### src/rtl/dfe_output_buffer.sv
// Elastic FIFO output stage for the DFE chain: strobe-in, valid/ready-out, frame marker, sticky overrun.
// Optional drop counter built only when DFE_OUTBUF_DROPCNT_EN is defined.
module dfe_output_buffer #(
    parameter int DATA_WIDTH = 16,
    parameter int DEPTH      = 8,
    parameter int FRAME_LEN  = 64
) (
    input  logic                     CLK,
    input  logic                     RST,
    input  logic                     in_valid,
    input  logic [DATA_WIDTH-1:0]    in_data,
    input  logic                     out_ready,
    input  logic                     clear_ovf,
    output logic                     out_valid,
    output logic [DATA_WIDTH-1:0]    out_data,
    output logic                     out_last,
    output logic                     overflow,
    output logic [$clog2(DEPTH):0]   level,
    output logic [15:0]              drop_count
);
    localparam int PW = $clog2(DEPTH);
    localparam int LW = PW + 1;
    localparam int FW = $clog2(FRAME_LEN);
    localparam logic [LW-1:0] FULL = LW'(DEPTH);
    localparam logic [FW-1:0] LAST = FW'(FRAME_LEN - 1);

    logic [DATA_WIDTH-1:0] mem [DEPTH];
    logic [PW-1:0]         wr_ptr, rd_ptr;
    logic [LW-1:0]         lvl;
    logic [FW-1:0]         frame_cnt;
    logic                  ovf;
    logic                  full, pop, push, drop;

    assign full      = (lvl == FULL);
    assign out_valid = (lvl != '0);
    assign pop       = out_valid & out_ready;
    // A full FIFO still accepts a sample when the head leaves in the same cycle.
    assign push      = in_valid & (~full | pop);
    assign drop      = in_valid & full & ~pop;

    assign out_data  = mem[rd_ptr];
    assign out_last  = out_valid & (frame_cnt == LAST);
    assign overflow  = ovf;
    assign level     = lvl;

    always_ff @(posedge CLK or posedge RST) begin
        if (RST) begin
            for (int i = 0; i < DEPTH; i++) mem[i] <= '0;
        end else if (push) begin
            mem[wr_ptr] <= in_data;
        end
    end

    always_ff @(posedge CLK or posedge RST) begin
        if (RST) begin
            wr_ptr    <= '0;
            rd_ptr    <= '0;
            lvl       <= '0;
            frame_cnt <= '0;
        end else begin
            if (push) wr_ptr <= wr_ptr + 1'b1;
            if (pop) begin
                rd_ptr    <= rd_ptr + 1'b1;
                frame_cnt <= (frame_cnt == LAST) ? '0 : frame_cnt + 1'b1;
            end
            if (push && !pop)      lvl <= lvl + 1'b1;
            else if (pop && !push) lvl <= lvl - 1'b1;
        end
    end

    // Set has priority over clear so a drop in the clearing cycle is never lost.
    always_ff @(posedge CLK or posedge RST) begin
        if (RST)            ovf <= 1'b0;
        else if (drop)      ovf <= 1'b1;
        else if (clear_ovf) ovf <= 1'b0;
    end

`ifdef DFE_OUTBUF_DROPCNT_EN
    logic [15:0] drop_cnt;

    always_ff @(posedge CLK or posedge RST) begin
        if (RST)                       drop_cnt <= '0;
        else if (drop && clear_ovf)    drop_cnt <= 16'd1;
        else if (clear_ovf)            drop_cnt <= '0;
        else if (drop && drop_cnt != 16'hFFFF) drop_cnt <= drop_cnt + 16'd1;
    end

    assign drop_count = drop_cnt;
`else
    assign drop_count = '0;
`endif

endmodule

### config.mk
export PLATFORM = asap7
export DESIGN_NAME = dfe_output_buffer
export DESIGN_NICKNAME = d
export VERILOG_FILES = /design/src/rtl/dfe_output_buffer.sv
export SDC_FILE = /design/constraint.sdc
export NUM_CORES = 1
export LEC_CHECK = 0
export BUFFER_PORTS_ARGS = -buffer_cell BUFx2_ASAP7_75t_R
export CAP_MARGIN = 20
export CORE_ASPECT_RATIO = 0.75
export CORE_MARGIN = 0.75
export CORE_UTILIZATION = 55
export CORNER = TC
export DETAILED_ROUTE_END_ITERATION = 10
export PLACE_DENSITY = 0.78
export RECOVER_POWER = 50
export SETUP_SLACK_MARGIN = 50.0
export SLEW_MARGIN = 5
export SYNTH_ARGS = -nofsm -noshare
export SYNTH_HDL_FRONTEND = slang
export SYNTH_SLANG_ARGS = --single-unit
### constraint.sdc
# times in ps, capacitances in fF
create_clock -name CLK -period 405 [get_ports CLK]
set_input_delay 0 -clock CLK [delete_from_list [all_inputs] [get_ports CLK]]
set_output_delay 0 -clock CLK [all_outputs]
set_load 1 [all_outputs]
Yosys cells after proc, flatten, opt, wreduce, memory -nomap -nowiden --
Index checks and enable logic that the tools add are counted.
Operators by class: add/subtract/negate cells 5, $lt $le $gt $ge 3, eq/ne operators 2, muxes and demuxes 11, bitwise logic cells 10, reduce and logical (&&, ||, !) cells 8
Operators by type and width (count):
- $bwmux 128 | 1
- $bmux 16 s3 | 1
- $demux 16 s3 | 1
- $mux 16 | 3
- $ge 4x4->1 const B | 2
- $mux 4 | 2
- $not 3->4 | 2
- $add 3x1->3 const B | 2
- $add 6x1->6 const B | 1
- $eq 6x6->1 const B | 1
- $mux 6 | 1
- $and 1x1->1 | 5
- $add 4x1->4 const B | 1
- $eq 4x4->1 const B | 1
- $lt 4x1->1 const B | 1
- $reduce_bool 2->1 | 2
- $reduce_bool 4->1 | 1
- $sub 4x1->4 const B | 1
- $logic_and 1x1->1 | 3
- $logic_not 1->1 | 2
- $mux 1 | 2
- $not 1->1 | 2
- $or 1x1->1 | 1
Word-level totals: flip-flop bits (word level) 145, bits of input ports 21, output and inout port bits 39, logic and storage cells 52

Longest topological paths before layout --
Gate-level depths: netlist of the first run.
depth in word-level cells 8, depth in mapped cells 8, mapped depth without buffers 7

Worst setup path after synthesis of the first run --
No wires, ideal clock.
kind reg2reg, from register lvl[1] (netlist: level[1]), to register lvl[2] (netlist: level[2]), library setup time 18.8 ps, data arrival time 292.3 ps, data required time 386.2 ps, path slack 93.9 ps, stages on the path, launching flop included 9, buffers on the path 1, period minus slack after synthesis 311.1 ps, path through DFFASRHQNx1 BUFx6f AND4x1 AO21x1 AND2x2 FAx1 OA21x2 AO32x1 XNOR2x2
Between the ends: word-level cells in the longest chain between the ends 7, elaborated cells between the ends (all ways) 15, those cells by class 2 x add/sub; 1 x eq/ne; 2 x mux; 4 x bitwise; 6 x reduce/logical
Ends and longest elaborated chain:
- start, declared | RTL line 29 | logic [LW-1:0] lvl;
- start signal, assigned | RTL line 66 | if (push && !pop) lvl <= lvl + 1'b1;
- start signal, assigned | RTL line 67 | else if (pop && !push) lvl <= lvl - 1'b1;
- $reduce_bool 4->1 / $eq 4x4->1 (equally long branches) | RTL line 35, 34
- $and 1x1->1 / $not 1->1 (equally long branches) | RTL line 36, 38
- $or 1x1->1 | RTL line 38 | assign push = in_valid & (~full | pop);
- $and 1x1->1 | RTL line 38
- $logic_not 1->1 | RTL line 67
- $logic_and 1x1->1 | RTL line 67
- $reduce_bool 2->1 (no source line)
Several ways; a longest one is shown, not always the timed one. The select of a mux whose other input is x is not followed. A chain may end at the register's enable or synchronous reset.

Worst setup path after layout of the first run --
from register rd_ptr[1], to output out_data[14]
Between the ends: word-level cells in the longest chain between the ends 4
Ends and longest elaborated chain:
- start, declared | RTL line 28 | logic [PW-1:0] wr_ptr, rd_ptr;
- start signal, assigned | RTL line 63 | rd_ptr <= rd_ptr + 1'b1;
- $not 3->4 (not written as such) | RTL line 41 | assign out_data = mem[rd_ptr];
- $bmux 16 s3 | RTL line 41
- $mux 16 (not written as such) (2 in series) | RTL line 41
- end, declared | RTL line 15 | output logic [DATA_WIDTH-1:0] out_data,
No other way between the ends. The select of a mux whose other input is x is not followed.

==> results.json, run 1 <==
{
  "yosys.area.top_type": "DFFASRHQNx1",
  "start_util_pct": 56.0,
  "syn_avg_cell_area_sq_um": 0.142,
  "cts_htree_levels": 4,
  "drt_iter0_drc": 264,
  "num_io_pins": 60,
  "drcViolationCount": 0,
  "finalHoldViolations": 0,
  "hold_class": "primary input to flip-flop",
  "die_w_microns": 18.3,
  "worstMarginPinSlew_ps": 522,
  "gr-total-overflow": 0,
  "dieArea_sq_um": 259,
  "fin_crit_ps": 373,
  "ys_seq_area_share_pct": 47.0,
  "p_int_mw": 1.61,
  "final_layout_size_suffix_gt1_share_pct": 33.7,
  "end_kind": "primary output",
  "arrival_ps": 373,
  "first_global_vias": 7700,
  "yosys.area_share.xor_xnor_pct": 1.78,
  "synth-async-reset-ratio_pct": 100,
  "pwr-share-comb_pct": 49.6,
  "place.port_buffers": 43,
  "coreArea_sq_um": 209,
  "wl_per_cell_microns": 2.22,
  "relSlewSlack_pct": -63.0,
  "finalWirelength_microns": 2630,
  "setup_slack_ps": 31.8,
  "ant_nets": 0,
  "cts_tree": "done",
  "setup_violations": 0,
  "grt_max_degree": 83,
  "yosys.cell_types.count": 32,
  "nets": 1101,
  "crit_path_max_fanout": 81,
  "rows": 46,
  "first_pass_iters": 4,
  "clk_latency_ps": 86,
  "synth_top_area_share_pct": 47.0,
  "p_seq_share_pct": 35.0,
  "ir_drop_mv": 6.06,
  "synth-simple-area-share_pct": 15.6,
  "dpl_worst_slack_ps": 71.3,
  "place_area_sq_um": 125,
  "worst-setup-path-type": "flip-flop to primary output",
  "final_cells": 1183,
  "max_freq_ghz": 2.68,
  "clock_sinks": 145,
  "ys_top_cells_by_area": "DFFASRHQNx1 47%, OA21x2 8.6%, AOI21x1 6.5%, NAND2x1 6.2%, AO21x1 5.1%",
  "die_h_microns": 14.1,
  "clock_skew_ps": 7.33,
  "cts_buffers": 17,
  "cts.clk_slew.worst_paths_ps": 16,
  "violations": "max-capacitance violations, max-slew violations",
  "synthesis.instances": 826,
  "synthAdderAreaFrac_pct": 0.175,
  "clockBufferDepth": 2,
  "required_ps": 405,
  "p_clk_share_pct": 15.4,
  "post-place-cells": 1054,
  "ys.flop_type": "DFFASRHQNx1",
  "p_sw_share_pct": 37.0,
  "antenna_cells": 0,
  "status": "finished with violations",
  "drv_slew": 54,
  "cap_violations": 1,
  "ys_ff_latch": 145,
  "viasPerCell": 7.45,
  "power.density_mw_per_mm2": 18700,
  "yosysWarnings": 1,
  "grt_setup_unrepaired": "true",
  "vias": 8814,
  "syn2layout_area_growth_pct": 17.3,
  "start_kind": "flip-flop",
  "synth_comb_area_leader": "compound AO/OA/AOI/OAI gates",
  "period_share_pct": 92.2,
  "switchingPower_mw": 0.948,
  "root_buffer": "BUFx4",
  "grt_pass1_wl_microns": 4060,
  "postLayoutCellArea_sq_um": 137,
  "synth_compound_area_share_pct": 26.1,
  "fin_setup_tns_ps": 0,
  "hpwl_microns": 1520,
  "power_leakage_nw": 91.3,
  "netlist_area_sq_um": 117,
  "grt.total_usage_pct": 12.5,
  "gp_congestion": 0.558
}
[repair_timing]
item / 4_1_cts / 5_1_grt
hold buffers: 95 / 1
gates cloned: 0 / 1
pin swaps: 0 / 1
endpoints found under the hold margin: 217 / 3
setup buffers: 0 / 1
resized for setup: 2 / 9
endpoints found under the setup margin: 7 / 16
[layout make-up]
cell class,instances,area [sq um]
Tap cell,92,2.68
Fill cell,1082,71.5
Timing Repair Buffer,155,12.1
Clock inverter,11,0.962
Inverter,96,4.26
Multi-Input combinational cell,503,51.1
Clock buffer,20,3.95
Sequential cell,145,55.0
Tie cell,161,7.04
[power groups by stage]
stage | clock network (mW) | registers, mW | logic [mW]
after floorplan | 0 | 0.867 | 1.07
after global placement | 0 | 0.898 | 1.18
after detailed placement | 0 | 0.901 | 1.20
after CTS | 0.393 | 0.891 | 1.24
after global routing | 0.407 | 0.907 | 1.32
final | 0.393 | 0.897 | 1.27
[worst max-delay path, stage by stage (launching register included)]
cell	delay (ps)
DFFASRHQNx1	74
BUFx16f	39
OA211x2	71
OR3x1	30
OA21x2	20
BUFx2	20
[worst paths after layout]
check,cells past startpoint,endpoint,slack (ps),from
worst min-delay path,5,level[1],3,in_valid
worst max register to register,4,mem[127],52,level[0]
max in group asynchronous,7,mem[80],72,RST
worst min register to register,1,mem[66],58,mem[66]
worst max-delay path,5,out_data[14],32,rd_ptr[1]
min in group asynchronous,6,mem[0],103,RST
[state kept, by name (all words and copies together), names as in the netlist]
| name | flops |
|---|---|
| frame_cnt | 6 |
| level | 4 |
| mem | 128 |
| overflow | 1 |
| rd_ptr | 3 |
| wr_ptr | 3 |
[routing by layer]
layer	track usage (%)	wire (microns)
M4	4.26	366
M5	2.38	48
M6	0	0
M7	0	0
M3	25.0	1300
M2	29.8	914
[cell usage after synthesis (all sizes together), types with 2 or more instances]
master     number
BUF            80
INV            96
OA211          50
XOR2            4
OA21           99
AND4           18
AO21           68
OR3            22
OR4             5
AND2            6
OAI21           4
DFFASRHQN     145
AND3           35
NAND3           2
NAND2          87
OR2             4
AOI21          65
AO211           2
XNOR2           9
NOR2           21
[cell families (layout without fill, tap and decap cells)]
kind of cell / Yosys count / after routing
AO/OA/AOI/OAI: 289 / 289
AND/OR/NAND/NOR: 200 / 200
adder cells (fa/ha/maj): 1 / 1
other: 2 / 161
XOR/XNOR: 13 / 13
buffers and inverters: 176 / 282
flip-flops: 145 / 145
[through the flow]
| stage | utilization [%] | hold slack (ps) | total power, mW |
|---|---|---|---|
| CTS | 65.5 | 0.786 | 2.52 |
| finish | 65.7 | 3.16 | 2.56 |
| detailed placement | 59.8 | 13.1 | 2.10 |
| floorplan | - | -3.39 | 1.94 |
| global placement | 59.8 | 12.8 | 2.08 |
| global route | 65.7 | 0.806 | 2.64 |
[cells in the final DEF (no fill, tap or decap), types with 16 or more instances in the layout]
cell type    count
AND4x1          18
BUFx10          18
TIELOx1         16
NOR2x1          20
TIEHIx1        145
DFFASRHQNx1    145
BUFx2          141
AO21x1          68
AND3x1          35
OA21x2          99
NAND2x1         83
OR3x1           22
OA211x2         50
INVx1           93
AOI21x1         65
Note: power is estimated with default switching activity, not from simulation.
==> inputs of run 2 (changes only) <==
PLACE_DENSITY = unset   (was 0.78)
PLACE_DENSITY_LB_ADDON = 0.05   (was unset)
==> results.json, run 2 (synthesis results as in run 1) <==
{
  "clock_sinks": 145,
  "drt_iter0_drc": 179,
  "drv_slew": 82,
  "die_w_microns": 18.3,
  "root_buffer": "BUFx4",
  "wl_per_cell_microns": 2.30,
  "coreArea_sq_um": 209,
  "grt_setup_unrepaired": "false",
  "cts_buffers": 17,
  "whs_path_depth": 5,
  "clock_skew_ps": 5.89,
  "start_util_pct": 56.0,
  "worstMarginPinSlew_ps": 380,
  "required_ps": 405,
  "antenna_cells": 0,
  "worst-setup-path-type": "flip-flop to primary output",
  "r2r_end": "mem[50]",
  "num_io_pins": 60,
  "largest_reg_flops": 128,
  "power_leakage_nw": 92.3,
  "start_kind": "flip-flop",
  "switchingPower_mw": 0.954,
  "hold_class": "primary input to flip-flop",
  "nets": 1109,
  "ir_drop_mv": 6.34,
  "r2r_cells": 6,
  "wl_m4_microns": 367,
  "drcViolationCount": 0,
  "place_area_sq_um": 125,
  "clk_latency_ps": 85,
  "setup_violations": 0,
  "violations": "max-slew violations",
  "pwr-share-comb_pct": 50.6,
  "cts_tree": "done",
  "hpwl_microns": 1660,
  "post-place-cells": 1055,
  "viasPerCell": 7.44,
  "first_global_vias": 7761,
  "postLayoutCellArea_sq_um": 138,
  "p_int_mw": 1.62,
  "grt.total_usage_pct": 12.9,
  "gp_congestion": 0.554,
  "first_pass_iters": 3,
  "r2r_slack_ps": 60,
  "power.density_mw_per_mm2": 18700,
  "top_register": "mem",
  "rr_startpoint": "level[3]",
  "fin_crit_ps": 346,
  "end_kind": "primary output",
  "die_h_microns": 14.1,
  "p_sw_share_pct": 37.1,
  "place.port_buffers": 43,
  "status": "finished with violations",
  "final_layout_size_suffix_gt1_share_pct": 34.3,
  "cts_htree_levels": 4,
  "ant_nets": 0,
  "arrival_ps": 346,
  "cap_violations": 0,
  "rows": 46,
  "m3_length_microns": 1340,
  "finalWirelength_microns": 2740,
  "fin_setup_tns_ps": 0,
  "wl_m2_microns": 993,
  "gr-total-overflow": 0,
  "dieArea_sq_um": 259,
  "finalHoldViolations": 0,
  "crit_path_max_fanout": 82,
  "p_clk_share_pct": 15.1,
  "clockBufferDepth": 2,
  "syn2layout_area_growth_pct": 17.9,
  "grt_max_degree": 83,
  "max_freq_ghz": 2.89,
  "period_share_pct": 85.4,
  "cts.clk_slew.worst_paths_ps": 17,
  "post-route-util_pct": 66.1,
  "vias": 8864,
  "layout_common_cells": "145 x BUFx2, 145 x DFFASRHQNx1, 145 x TIEHIx1",
  "min_to": "level[1]",
  "fillerInstances": 1117,
  "p_seq_share_pct": 34.3,
  "grt_pass1_wl_microns": 4160,
  "relSlewSlack_pct": -18.7,
  "final_cells": 1192,
  "hold_path_startpoint": "in_valid"
}
run 2: cell count changes in the layout (fill, tap and decap cells not counted), moves of 2 or more:
cell / delta
BUFx2: +4
BUFx6f: +2
BUFx3: +3
INVx3: -2
run 2: power groups by stage:
| stage | Combinational [mW] | Clock (mW) | Sequential (mW) |
|---|---|---|---|
| 2_1_floorplan | 1.07 | 0 | 0.867 |
| 3_3_place_gp | 1.19 | 0 | 0.897 |
| 3_5_place_dp | 1.20 | 0 | 0.902 |
| 4_1_cts | 1.25 | 0.390 | 0.891 |
| 5_1_grt | 1.36 | 0.405 | 0.896 |
| 6_report | 1.30 | 0.388 | 0.883 |
run 2: how the worst max path moves through the flow:
stage,from,to,slack [ps]
after floorplan,level[1],level[2],94
after global placement,level[0],level[2],76
after detailed placement,level[0],level[2],68
after CTS,rd_ptr[1],out_data[0],54
after global routing,rd_ptr[0],out_data[12],52
final,rd_ptr[0],out_data[0],59
run 2: worst max-delay path: stages, from the launching register on:
cell         delay, ps
DFFASRHQNx1         67
BUFx12              50
NAND2x1             14
OA211x2             41
OR3x1               30
OA21x2              20
BUFx2               20
run 2: through the flow:
stage	hold slack [ps]	power, mW	setup WS (ps)
after floorplan	-3.39	1.94	93.9
after global placement	13.3	2.09	75.8
after detailed placement	14.2	2.11	68.0
after CTS	0.0127	2.53	53.5
after global routing	4.25	2.66	52.0
final	7.13	2.57	59.0
run 2: what timing repair did:
item | 4_1_cts | 5_1_grt
endpoints found under the hold margin | 213 | 2
endpoints found under the setup margin | 5 | 18
setup buffers | 0 | 7
pin swaps | 0 | 2
gates cloned | 0 | 2
hold buffers | 94 | 2
run 2: layout make-up:
class	count	area, sq um	share of cell area [%]
Multi-Input combinational cell	503	51.1	37.1
Clock inverter	11	0.962	0.698
Inverter	96	4.24	3.08
Sequential cell	145	55.0	39.9
Tie cell	161	7.04	5.11
Clock buffer	21	3.92	2.85
Tap cell	92	2.68	1.95
Timing Repair Buffer	163	12.9	9.36
run 2: metal layers:
layer	GRT usage [%]	share of wire (%)
M3	26.3	49
M4	3.47	13
M7	0	0
M6	0	0
M2	31.5	36
M5	1.89	1.1
==> inputs of run 3 (changes only) <==
CORE_MARGIN = 1.2   (was 0.75)
clock period = 375 ps   (was 405 ps; I/O delays follow)
==> results.json, run 3 (synthesis results as in run 1) <==
{
  "worst_path_max_delay_cell": "DFFASRHQNx1",
  "worstMarginPinSlew_ps": 306,
  "first_global_vias": 7992,
  "nets": 1129,
  "top_register": "mem",
  "cts_buffers": 17,
  "grt_pass1_wl_microns": 4370,
  "cap_violations": 0,
  "period_share_pct": 87.5,
  "min_to": "level[1]",
  "r2r_end": "mem[4]",
  "power_leakage_nw": 97.7,
  "grt_max_degree": 55,
  "finalWirelength_microns": 2910,
  "num_io_pins": 60,
  "vias": 9018,
  "drv_slew": 0,
  "grt.total_usage_pct": 12.1,
  "layout_common_cells": "145 x DFFASRHQNx1, 145 x TIEHIx1, 143 x BUFx2",
  "status": "finished, final reports clean",
  "ant_nets": 0,
  "finalHoldViolations": 0,
  "dieArea_sq_um": 289,
  "regArea_sq_um": 55.0,
  "whs_path_depth": 6,
  "rows": 46,
  "crit_path_max_fanout": 7,
  "multi_input_area_sq_um": 51.5,
  "start_util_pct": 56.2,
  "clk_latency_ps": 86,
  "first_pass_iters": 4,
  "viasPerCell": 7.44,
  "clock_skew_ps": 5.92,
  "r2r_cells": 6,
  "hold_class": "primary input to flip-flop",
  "root_buffer": "BUFx4",
  "cts_htree_levels": 4,
  "gp_congestion": 0.547,
  "largest_reg_flops": 128,
  "drt_iter0_drc": 239,
  "die_h_microns": 15.0,
  "power.density_mw_per_mm2": 20600,
  "max_freq_ghz": 3.05,
  "start_kind": "flip-flop",
  "ir_drop_mv": 5.94,
  "end_kind": "primary output",
  "hold_path_startpoint": "in_valid",
  "coreArea_sq_um": 208,
  "antenna_cells": 0,
  "place.port_buffers": 43,
  "grt_setup_unrepaired": "true",
  "cts_tree": "done",
  "cts.clk_slew.worst_paths_ps": 17,
  "fin_setup_tns_ps": 0,
  "syn2layout_area_growth_pct": 20.9,
  "arrival_ps": 328,
  "hpwl_microns": 1760,
  "clock_sinks": 145,
  "fin_crit_ps": 328,
  "worst-setup-path-type": "flip-flop to primary output",
  "clockBufferDepth": 2,
  "post-place-cells": 1062,
  "setup_violations": 0,
  "drcViolationCount": 0,
  "gr-total-overflow": 0,
  "final_cells": 1212,
  "rr_startpoint": "level[1]",
  "die_w_microns": 19.2,
  "slowest_delay_ps": 67,
  "relSlewSlack_pct": 4.31,
  "fillerInstances": 1131,
  "wl_per_cell_microns": 2.40,
  "required_ps": 375,
  "final_layout_size_suffix_gt1_share_pct": 36.1,
  "crit_chain": "BUFx3 -> BUFx16f -> NAND2x1 -> OA211x2 -> OR3x1 -> OA21x2 -> BUFx2",
  "r2r_slack_ps": 52
}
-- run 3: cell types whose count changed in the layout (fill, tap and decap cells not counted), sizes merged --
cell,delta
INV,-2
BUF,+21
OA211,+1
-- run 3: through the flow --
step	setup WS, ps	hold slack, ps	cell area [sq um]	power (mW)	utilization (%)
3_5_place_dp	51.9	13.6	125	2.29	60.3
3_3_place_gp	56.8	13.0	125	2.27	60.3
4_1_cts	47.9	0.762	140	2.83	67.2
5_1_grt	34.9	5.05	141	3.00	68.0
2_1_floorplan	63.9	-3.39	124	2.09	-
6_report	46.7	6.05	141	2.91	68.0
-- run 3: where the power goes --
part           internal [mW]  total, mW  switching [mW]  leakage [nW]
registers              0.792      0.957           0.165          27.5
logic                  0.795       1.51           0.711          62.7
clock network          0.253      0.445           0.193          7.52
-- run 3: worst max path at each step --
stage	start	end	depth (start not counted)
after CTS	rd_ptr[1]	out_data[11]	7
after detailed placement	level[0]	mem[102]	5
after global routing	rd_ptr[0]	out_data[15]	7
after floorplan	level[1]	level[2]	8
after global placement	level[0]	mem[97]	5
final	rd_ptr[0]	out_data[5]	7
-- run 3: cell type report --
class                   count  share of cell area [%]
inverters                  96                    3.04
clock inverters             9                   0.598
well taps                  92                    1.90
repair buffers            182                    11.0
tie cells                 161                    4.98
multi-input cells         504                    36.5
flip-flops and latches    145                    38.9
clock buffers              23                    3.11
-- run 3: repair_timing --
item,in CTS,in global routing
gates cloned,4,5
gates resized for setup,26,27
endpoints found under the setup margin,27,31
pin swaps,0,6
hold buffers,97,1
setup buffers,9,2
endpoints found under the hold margin,217,2
-- run 3: routing by layer --
metal / wire length, microns / vias to the layer above / share of wire (%) / global-route usage [%]
M1: - / 3161 / - / -
M2: 1030 / 5106 / 35 / 29.3
M3: 1460 / 704 / 50 / 24.6
M4: 382 / 47 / 13 / 3.22
M5: 36 / 0 / 1.2 / 2.09
M6: 0 / 0 / 0 / 0
M7: 0 / - / 0 / 0
-- run 3: worst max-delay path, delay by kind of cell (launching register included) --
family,cells,cell delay [ps]
and+or+nand+nor,2,41
buffers and inverters,3,73
DFF,1,67
AOI/OAI and AO/OA,2,56
